<file path="config.mk">
export PLATFORM = ihp-sg13g2
export DESIGN_NAME = tilt_player_control
export DESIGN_NICKNAME = d
export VERILOG_FILES = /design/src/rtl/tilt_player_control.sv
export SDC_FILE = /design/constraint.sdc
export NUM_CORES = 1
export LEC_CHECK = 0
export BUFFER_PORTS_ARGS = -buffer_cell sg13g2_buf_2
export CORE_ASPECT_RATIO = 1.75
export CORE_MARGIN = 30
export CORE_UTILIZATION = 40
export DETAILED_ROUTE_END_ITERATION = 12
export MAX_ROUTING_LAYER = Metal4
export PLACE_DENSITY = 0.69
export REMOVE_ABC_BUFFERS = 1
export SLEW_MARGIN = 15
export SYNTH_ARGS = -nofsm -noshare
export SYNTH_HDL_FRONTEND = slang
export SYNTH_SLANG_ARGS = --single-unit
</file>
<file path="constraint.sdc">
create_clock -name clk -period 2.67 [get_ports clk]
set_input_delay 0.4005 -clock clk [delete_from_list [all_inputs] [get_ports clk]]
set_output_delay 0.4005 -clock clk [all_outputs]
set_load 0.1 [all_outputs]
</file>
<file path="src/rtl/tilt_player_control.sv">
// Turns accelerometer X/Y samples into a saturated ship position (moved once per frame)
// and a hysteretic one-cycle fire request.
module tilt_player_control #(
   parameter int SCREEN_W    = 640,
   parameter int PLAYER_W    = 32,
   parameter int DEAD_ZONE   = 16,
   parameter int SPEED_SHIFT = 4,
   parameter int MAX_SPEED   = 8,
   parameter int FIRE_THRESH = 128
) (
   input  logic        clk,
   input  logic        reset_n,
   input  logic        data_update,
   input  logic [15:0] data_x,
   input  logic [15:0] data_y,
   input  logic        frame_tick,
   output logic [9:0]  player_x,
   output logic [3:0]  speed,
   output logic        dir_left,
   output logic [15:0] avg_x,
   output logic        fire_pulse
);

   localparam logic [9:0]         X_MAX    = 10'(SCREEN_W - PLAYER_W);
   localparam logic [9:0]         X_HOME   = 10'((SCREEN_W - PLAYER_W) / 2);
   localparam logic [16:0]        DZ       = 17'(DEAD_ZONE);
   localparam logic [16:0]        SPD_CAP  = 17'(MAX_SPEED);
   localparam logic signed [15:0] FIRE_ON  = 16'(-FIRE_THRESH);
   localparam logic signed [15:0] FIRE_OFF = 16'(-(FIRE_THRESH / 2));

   typedef enum logic [1:0] {
      ARMED = 2'b01,
      FIRED = 2'b10
   } fire_state_t;

   logic [3:0][15:0]   tap;
   logic [1:0]         ptr_reg;
   logic signed [17:0] sum_reg;
   logic signed [17:0] sum_next;
   logic [16:0]        avg_ext;
   logic [16:0]        mag;
   logic [16:0]        excess;
   logic [16:0]        step_raw;
   logic [3:0]         speed_next;
   logic               dir_next;
   logic signed [10:0] pos_wide;
   logic [9:0]         pos_next;
   logic signed [15:0] data_y_s;
   fire_state_t        state_reg;
   fire_state_t        state_next;
   logic               fire_next;

   // Ring buffer of the last four X samples.
   generate
      for (genvar gi = 0; gi < 4; gi++) begin : g_tap
         logic [15:0] tap_reg;
         always_ff @(posedge clk or negedge reset_n) begin
            if (!reset_n) begin
               tap_reg <= '0;
            end else if (data_update && (ptr_reg == 2'(gi))) begin
               tap_reg <= data_x;
            end
         end
         assign tap[gi] = tap_reg;
      end
   endgenerate

   always_comb begin
      sum_next = sum_reg - $signed({{2{tap[ptr_reg][15]}}, tap[ptr_reg]})
                         + $signed({{2{data_x[15]}}, data_x});
   end

   always_ff @(posedge clk or negedge reset_n) begin
      if (!reset_n) begin
         ptr_reg <= 2'd0;
         sum_reg <= '0;
      end else if (data_update) begin
         ptr_reg <= ptr_reg + 2'd1;
         sum_reg <= sum_next;
      end
   end

   assign avg_x = sum_reg[17:2];

   // 17-bit magnitude so that |-32768| is representable.
   always_comb begin
      avg_ext    = {avg_x[15], avg_x};
      mag        = avg_x[15] ? (17'd0 - avg_ext) : avg_ext;
      excess     = mag - DZ;
      step_raw   = (excess >> SPEED_SHIFT) + 17'd1;
      speed_next = 4'd0;
      if (mag > DZ) begin
         speed_next = (step_raw > SPD_CAP) ? SPD_CAP[3:0] : step_raw[3:0];
      end
      dir_next = avg_x[15] && (speed_next != 4'd0);
   end

   always_comb begin
      if (dir_left) begin
         pos_wide = $signed({1'b0, player_x}) - $signed({7'd0, speed});
      end else begin
         pos_wide = $signed({1'b0, player_x}) + $signed({7'd0, speed});
      end
      if (pos_wide < 11'sd0) begin
         pos_next = 10'd0;
      end else if (pos_wide > $signed({1'b0, X_MAX})) begin
         pos_next = X_MAX;
      end else begin
         pos_next = pos_wide[9:0];
      end
   end

   // Speed is re-registered every cycle, so a coincident frame_tick sees the old value.
   always_ff @(posedge clk or negedge reset_n) begin
      if (!reset_n) begin
         player_x <= X_HOME;
         speed    <= 4'd0;
         dir_left <= 1'b0;
      end else begin
         speed    <= speed_next;
         dir_left <= dir_next;
         if (frame_tick) begin
            player_x <= pos_next;
         end
      end
   end

   assign data_y_s = $signed(data_y);

   always_comb begin
      state_next = state_reg;
      fire_next  = 1'b0;
      case (state_reg)
         ARMED: begin
            if (data_update && (data_y_s < FIRE_ON)) begin
               fire_next  = 1'b1;
               state_next = FIRED;
            end
         end
         FIRED: begin
            if (data_update && (data_y_s > FIRE_OFF)) begin
               state_next = ARMED;
            end
         end
         default: state_next = ARMED;
      endcase
   end

   always_ff @(posedge clk or negedge reset_n) begin
      if (!reset_n) begin
         state_reg  <= ARMED;
         fire_pulse <= 1'b0;
      end else begin
         state_reg  <= state_next;
         fire_pulse <= fire_next;
      end
   end

endmodule

</file>
==> results.md, run 1 <==
* RR Startpoint: ptr_reg[1]
* Final wirelength at 25000 µm
* Compound-gate portion of the synthesized area at 0.113
* Critical path endpoint category: flop
* Max reg flops at 64
* Critical path's most frequent cell: nor3_1
* Final #Nets at 944
* Clock transition at the registers of the reported paths at 30 ps
* Fin. Hold Viols at 0
* Wire per inst at 27.2 µm
* Min Tclk post-route at 2580 ps
* Worst slew pin tran at 513 ps
* Vias in the first global route at 5607
* Unique cell type count in the Yosys netlist at 33
* Most frequent cell after synthesis: dfrbpq_1
* Initial Util at 0.403
* Clock skew at 12.1 ps
* Instance count on the critical path at 17
* CTS Hold Bufs at 0
* CTS tree: done
* Gr ovfl total at 0
* Pin count of the biggest net entering global routing at 17
* Global-route wire length before repair at 38400 µm
* Cells along the critical path: buf_8, mux4_1, xnor2_1, nor3_1, nor4_1, o21ai_1, nand3_1, nand3_1, a21oi_2, nor3_1, buf_2, nor3_1, or3_1, a221oi_1, nor3_1, a221oi_1, xnor2_1
* Status: complete, but fails checks
* Fillcell total at 1873
* Clock H-tree levels at 4
* WP data arrival at 2750 ps
* Ant. Diodes at 0
* CP Capture Point: sum_reg[17]
* DPL Wire Length at 20000 µm
* Total number of vias at 5878
* Syn avg cell area at 16.0 µm²
* Critical register-to-register path endpoint: sum_reg[17]
* DRT iter0 DRCs at 391
* Syn Inst Count at 793
* Tcrit/Tclk final at 0.967
* Max-cap check violation count at 0
* Worst path bufs/invs at 2
* Kind of cell adding the most delay to the critical path: simple AND/OR/NAND/NOR gates
* Num CTS Buffers at 17
* CP max stage delay at 250 ps
* # IOs at 68
* Die Footprint at 57600 µm²
* Worst-path fanout max at 5
* Proportion of layout cells with a drive suffix above 1 at 0.134
* Mux share of post-synthesis cell area at 0.137
* Hold Path Class: flop to flop
* R2R depth at 17
* Synth Flop Type: dfrbpq_1
* Remaining DRCs at 0
* Root Driver: buf_8
* Input/output buffers at 67
* Synth Warn # at 1
* Yosys top cell area share at 0.394
* Cell Area, Synth at 12700 µm²
* Commonest cells in the netlist: dfrbpq_1 (102), nand2_1 (73), buf_1 (72)
* Combinational family with the most area after synthesis: simple AND/OR/NAND/NOR gates
* Simple-gate share of the synthesized area at 0.183
* Insertion delay to the later sink of the worst-skew pair at 300 ps
* Initial antenna violation count at 0
* Slowest-stage cell, CP: mux4_1
* Die Y at 296 µm
* Clk sinks at 102
* Layout area overhead at 13.4%
* Die width at 195 µm
* DRT Pass-1 Iters at 5
* Setup WS pre-CTS at 1.65 ps
* CTS max path bufs at 2
* Min Hold Slack at 279 ps
* Post-route ant nets at 0
* Kind of critical path: flop to flop
* Yosys top cell by area: dfrbpq_1
* Yosys reg bits at 102
* Slew margin rel. at 0.796
* Via density at 6.42
* R2R setup slack at 90 ps
* Seq/Total Area, Yosys at 0.394
* Core ar. at 31500 µm²
* Tap Count at 0
* Max-fanout violation count at 1
* Xor-xnor portion of the synthesized cell area at 0.102
* Unrepaired setup endpoints after global routing: yes
* Failing checks: max-fanout violations
* Startpoint types: flop
* Global-route usage over all layers at 0.0795
* Cell Area, Placed at 13400 µm²
* Critical path required time at 2840 ps
* Synth area leaders: dfrbpq_1 (39%), mux2_1 (8.9%), xnor2_1 (7.7%), mux4_1 (4.8%), o21ai_1 (4.5%)
* Fmax at 387 MHz
* # setup viols final at 0
* Critical Path Source: ptr_reg[1]
* Final instance area at 14400 µm²
* GPL Wtd Cong at 0.622
* Final setup margin at 89.3 ps
* Cell Rows at 62
* Max-slew violation count at 0
==> cell families (layout without fill, tap and decap cells) <==
logic type	Yosys count	count (layout)
simple gates	265	265
compound gates	140	140
buf+inv	119	242
flops	102	102
xor+xnor	89	89
mux	78	78
==> area by class of cell <==
class	instances	area (µm²)	share of cell area
clock buffer	17	749	0.0520
clock inverter	10	54.4	0.00378
inverter	34	185	0.0129
multi-input combinational	572	6840	0.475
sequential	102	5000	0.347
timing repair buffer	181	1570	0.109
==> routing by layer <==
layer	vias up	routed length [µm]	part of all wire	GRT usage
Metal5	-	0	0	-
Metal2	2677	15200	0.61	0.170
Metal4	0	905	0.036	0.000530
Metal3	158	8850	0.35	0.0702
Metal1	3043	-	-	-
==> worst register-to-register path, stage delays in order, from the launching register on <==
cell	delay [ps]
dfrbpq_2	200
buf_8	90
mux4_1	250
xnor2_1	150
nor3_1	240
nor4_1	90
o21ai_1	100
nand3_1	140
nand3_1	80
a21oi_2	90
nor3_1	110
buf_2	110
nor3_1	40
or3_1	210
a221oi_1	190
nor3_1	60
a221oi_1	160
xnor2_1	120
==> layout by cell type, fill, tap and decap left out, drive strengths merged, types with 19 or more instances in the layout <==
cell type / instances
a21oi: 38
buf: 198
dfrbpq: 102
inv: 44
mux2: 62
nand2: 73
nand2b: 23
nand3: 19
nor2: 48
nor3: 21
o21ai: 63
xnor2: 67
xor2: 22
==> how the worst min path moves through the flow <==
stage                             from         end  slack, ps  cells after the start
after floorplan           state_reg[0]  fire_pulse        250                      1
after global placement    state_reg[0]  fire_pulse        270                      1
after detailed placement  state_reg[1]  fire_pulse        280                      1
after CTS                      reset_n  sum_reg[4]        280                      1
after global routing           reset_n  sum_reg[4]        270                      1
final                     state_reg[0]  fire_pulse        280                      1
==> stage by stage <==
step	TNS [ps]	instances	util
after floorplan	-1480	708	-
after global placement	0	874	0.424
after detailed placement	0	874	0.424
after CTS	0	902	0.450
after global routing	-301	916	0.457
final	0	916	0.457
==> repair_timing <==
action | CTS | global route
hold endpoints to repair | 0 | 0
pin swaps | 1 | 32
setup buffers | 1 | 16
gates resized for setup | 0 | 19
cloned | 0 | 0
setup endpoints to repair | 1 | 14
Power of run 1 is left out: the tool's default activity adds up to more than one toggle a clock period on the data nets, which glitch-free logic cannot reach.
==> inputs of run 2 (changes only) <==
--- a/config.mk
+++ b/config.mk
@@ -5,13 +5,15 @@
 export SDC_FILE = /design/constraint.sdc
 export NUM_CORES = 1
 export LEC_CHECK = 0
+export ABC_CLOCK_PERIOD_IN_PS = 2670
 export BUFFER_PORTS_ARGS = -buffer_cell sg13g2_buf_2
 export CORE_ASPECT_RATIO = 1.75
 export CORE_MARGIN = 30
-export CORE_UTILIZATION = 40
+export CORE_UTILIZATION = 56
+export CTS_BUF_LIST = sg13g2_buf_4 sg13g2_buf_8
 export DETAILED_ROUTE_END_ITERATION = 12
 export MAX_ROUTING_LAYER = Metal4
-export PLACE_DENSITY = 0.69
+export PLACE_DENSITY = 0.89
 export REMOVE_ABC_BUFFERS = 1
 export SLEW_MARGIN = 15
 export SYNTH_ARGS = -nofsm -noshare
==> results.md, run 2 (same netlist as run 1, synthesis figures left out) <==
* Setup TNS at 0 ps
* Core ar. at 22300 µm²
* Tap Count at 0
* HP Start: sum_reg[13]
* # IOs at 68
* Root Driver: buf_8
* Total number of vias at 6020
* Layout area overhead at 9.10%
* Die Y at 259 µm
* Metal4 routed WL at 1650 µm
* Clock skew at 5.92 ps
* Gr ovfl total at 0
* Clock transition at the registers of the reported paths at 30 ps
* WP data arrival at 2770 ps
* Critical path endpoint category: flop
* Clock H-tree levels at 4
* Hold Path Class: flop to flop
* Most frequent cells in the layout: dfrbpq_1 (100), buf_1 (81), buf_2 (80)
* Remaining DRCs at 0
* Final #Nets at 928
* Worst Hold Endpoint: sum_reg[13]
* Initial Util at 0.570
* Worst-path fanout max at 6
* RR Startpoint: ptr_reg[1]
* Kind of critical path: flop to flop
* Max-cap check violation count at 0
* Unrepaired setup endpoints after global routing: yes
* Wire length on Metal2 at 13900 µm
* Global-route wire length before repair at 37500 µm
* CTS tree: done
* Commonest non-fill, non-tap cell in the layout: dfrbpq_1
* CTS Hold Bufs at 0
* DRT Pass-1 Iters at 5
* Hold Path Cell Cnt at 1
* CTS max path bufs at 2
* Critical register-to-register path endpoint: sum_reg[17]
* Tcrit/Tclk final at 0.998
* Fin. Hold Viols at 0
* Critical path required time at 2770 ps
* Vias in the first global route at 5540
* Fmax at 375 MHz
* R2R depth at 19
* DPL Wire Length at 18800 µm
* Ant. Diodes at 0
* Slew margin rel. at 0.814
* DRT iter0 DRCs at 509
* Min Tclk post-route at 2660 ps
* Num CTS Buffers at 17
* Final wirelength at 24700 µm
* Proportion of layout cells with a drive suffix above 1 at 0.130
* Post-route ant nets at 0
* Die Footprint at 45000 µm²
* Failing checks: max-fanout violations
* Max reg flops at 64
* Clk sinks at 102
* Initial antenna violation count at 0
* Cell Rows at 52
* GPL Wtd Cong at 0.676
* Via density at 6.69
* Input/output buffers at 67
* # setup viols final at 0
* Pin count of the biggest net entering global routing at 17
* Worst slew pin tran at 467 ps
* R2R setup slack at 5 ps
* Status: complete, but fails checks
* Startpoint types: flop
* Routed length on Metal3 at 9110 µm
* Wire per inst at 27.4 µm
* Global-route usage over all layers at 0.0999
* Die width at 174 µm
* Max-slew violation count at 0
* Insertion delay to the later sink of the worst-skew pair at 230 ps
* Max-fanout violation count at 1
[run 2: cell count changes in the layout (fill, tap and decap cells not counted), sizes merged]
| cell | previous run | this run |
|---|---|---|
| buf | 198 | 182 |
[run 2: worst max-delay path by stage]
stage                           from          end  slack [ps]
after global placement    ptr_reg[1]  sum_reg[17]          10
after floorplan           ptr_reg[1]  sum_reg[17]        -350
after CTS                 ptr_reg[1]  sum_reg[17]          20
final                     ptr_reg[1]  sum_reg[17]           5
after global routing      ptr_reg[1]  sum_reg[17]        -140
after detailed placement  ptr_reg[1]  sum_reg[17]         -60
[run 2: repair_timing]
item | CTS | global route
gates resized for setup | 5 | 9
endpoints found under the setup margin | 2 | 11
setup buffers | 5 | 19
pin swaps | 4 | 19
gates cloned | 0 | 0
[run 2: cell type report]
cell class | instances | area [µm²]
inverters | 34 | 185
fillers | 1085 | 8420
repair buffers | 165 | 1390
multi-input cells | 572 | 6820
flip-flops and latches | 102 | 5000
clock inverters | 10 | 54.4
clock buffers | 17 | 401
[run 2: worst max-delay path, cell delays in order (launching register included)]
cell and delay (ps):
dfrbpq_2 220, mux4_1 300, buf_1 110, nor3_1 120
nand3_1 110, a22oi_1 150, buf_2 120, nand3_1 70
nand4_1 60, buf_2 100, nand2_2 60, o21ai_1 140
o21ai_1 130, buf_1 100, nand4_1 50, and3_2 180
and2_2 140, a221oi_1 90, a221oi_1 180, xnor2_1 120
[run 2: metrics by stage]
step | hold slack (ps) | setup slack, ps | util | instances | instance area (µm²)
after floorplan | 254 | -350 | - | 708 | 12000
after global routing | 292 | -139 | 0.622 | 900 | 13900
final | 278 | 5.19 | 0.622 | 900 | 13900
after detailed placement | 272 | -64.8 | 0.591 | 849 | 13200
after CTS | 284 | 15.8 | 0.614 | 881 | 13700
after global placement | 269 | 13.5 | 0.591 | 849 | 13200
[run 2: routing by layer]
layer,vias to the layer above,track usage,share of wire
Metal4,0,0.00241,0.067
Metal2,2770,0.209,0.56
Metal1,3013,-,-
Metal3,237,0.0908,0.37
Metal5,-,-,0
Power of run 2 is left out for the same reason.
==> inputs of run 3 (changes only) <==
--- a/config.mk
+++ b/config.mk
@@ -12,7 +12,6 @@
 export CORE_UTILIZATION = 56
 export CTS_BUF_LIST = sg13g2_buf_4 sg13g2_buf_8
 export DETAILED_ROUTE_END_ITERATION = 12
-export MAX_ROUTING_LAYER = Metal4
 export PLACE_DENSITY = 0.89
 export REMOVE_ABC_BUFFERS = 1
 export SLEW_MARGIN = 15
==> results.md, run 3 (same netlist as run 1, synthesis figures left out) <==
* Root Driver: buf_8
* Wire per inst at 27.3 µm
* Clock skew at 4.58 ps
* Tap Count at 0
* Most frequent cells in the layout: dfrbpq_1 (100), buf_2 (81), buf_1 (80)
* Unrepaired setup endpoints after global routing: yes
* Max-slew violation count at 0
* DRT iter0 DRCs at 483
* Clk sinks at 102
* Min Hold Slack at 279 ps
* DPL Wire Length at 18800 µm
* Initial antenna violation count at 0
* Post-route ant nets at 0
* Remaining DRCs at 0
* Global-route wire length before repair at 37500 µm
* Layout area overhead at 9.12%
* Proportion of layout cells with a drive suffix above 1 at 0.131
* CP max stage delay at 300 ps
* Insertion delay to the later sink of the worst-skew pair at 230 ps
* Cell Rows at 52
* R2R setup slack at 6 ps
* Clock H-tree levels at 4
* Num CTS Buffers at 17
* Via density at 6.70
* Pin count of the biggest net entering global routing at 17
* Max-fanout violation count at 1
* Slowest-stage cell, CP: mux4_1
* Critical path required time at 2770 ps
* Cells along the critical path: mux4_1, buf_1, nor3_1, nand3_1, a22oi_1, buf_2, nand3_1, nand4_1, buf_2, nand2_2, o21ai_1, o21ai_1, buf_1, nand4_1, and3_2, and2_2, a221oi_1, a221oi_1, xnor2_1
* Kind of critical path: flop to flop
* Finished Layout Cells at 900
* Fmax at 375 MHz
* Input/output buffers at 67
* Gr ovfl total at 0
* Die Footprint at 45000 µm²
* Max reg flops at 64
* HP Start: sum_reg[13]
* Core ar. at 22300 µm²
* # setup viols final at 0
* Hold Path Class: flop to flop
* Final #Nets at 928
* Ant. Diodes at 0
* DRT Pass-1 Iters at 5
* Max-cap check violation count at 0
* Kind of cell adding the most delay to the critical path: simple AND/OR/NAND/NOR gates
* Final wirelength at 24600 µm
* Slew margin rel. at 0.811
* Die width at 174 µm
* Global-route usage over all layers at 0.0718
* Worst path bufs/invs at 4
* RR Startpoint: ptr_reg[1]
* Worst-path fanout max at 6
* Critical path endpoint category: flop
* Failing checks: max-fanout violations
* Tcrit/Tclk final at 0.998
* # IOs at 68
* Total number of vias at 6027
* Placed cells at 849
* CTS tree: done
* Worst slew pin tran at 475 ps
* Min Tclk post-route at 2660 ps
* Critical Path Source: ptr_reg[1]
* Die Y at 259 µm
* Status: complete, but fails checks
* CTS max path bufs at 2
* Vias in the first global route at 5505
* Startpoint types: flop
* Initial Util at 0.570
* WP data arrival at 2770 ps
* Fin. Hold Viols at 0
* GPL Wtd Cong at 0.543
* Commonest non-fill, non-tap cell in the layout: dfrbpq_1
* Finished Core Util at 0.622
* Clock transition at the registers of the reported paths at 30 ps
* Setup TNS at 0 ps
==> run 3: worst paths after layout <==
check / to / cells past startpoint
min reg2reg: sum_reg[13] / 1
min in group asynchronous: g_tap[3].tap_reg[9] / 1
max in group asynchronous: speed[3] / 4
max: sum_reg[17] / 19
max reg2reg: sum_reg[17] / 19
min: sum_reg[13] / 1
==> run 3: stage by stage <==
stage	cell area [µm²]	setup WS [ps]
floorplan	12000	-350
global placement	13200	13.5
detailed placement	13200	-64.8
CTS	13700	15.8
global route	13900	-137
finish	13900	6.22
==> run 3: per-layer routing <==
layer   global-route usage  wire length [µm]  vias to the layer above  share of wire
Metal1                   -                 -                     3011              -
Metal2               0.210             14000                     2788           0.57
Metal3              0.0904              9080                      226           0.37
Metal4             0.00271              1540                        2          0.063
Metal5                   0                 4                        -        0.00016
==> run 3: repair_timing <==
item | CTS | global route
setup buffers | 5 | 19
pin swaps | 4 | 19
hold buffers | 0 | 0
setup endpoints to repair | 2 | 11
resized for setup | 5 | 10
cloned | 0 | 0
==> run 3: cell type report <==
| type | instances | area [µm²] |
|---|---|---|
| clock buffer | 17 | 401 |
| clock inverter | 10 | 54.4 |
| multi-input combinational | 572 | 6820 |
| fill | 1086 | 8410 |
| inverter | 34 | 185 |
| sequential | 102 | 5000 |
| timing repair buffer | 165 | 1390 |
==> run 3: worst register-to-register path: cells and delay by family (launching register included) <==
family | cells | stage delay (ps)
mux | 1 | 300
flops | 1 | 220
xor+xnor | 1 | 120
simple gates | 8 | 810
compound gates | 5 | 690
buf+inv | 4 | 420
Power of run 3 is left out for the same reason.
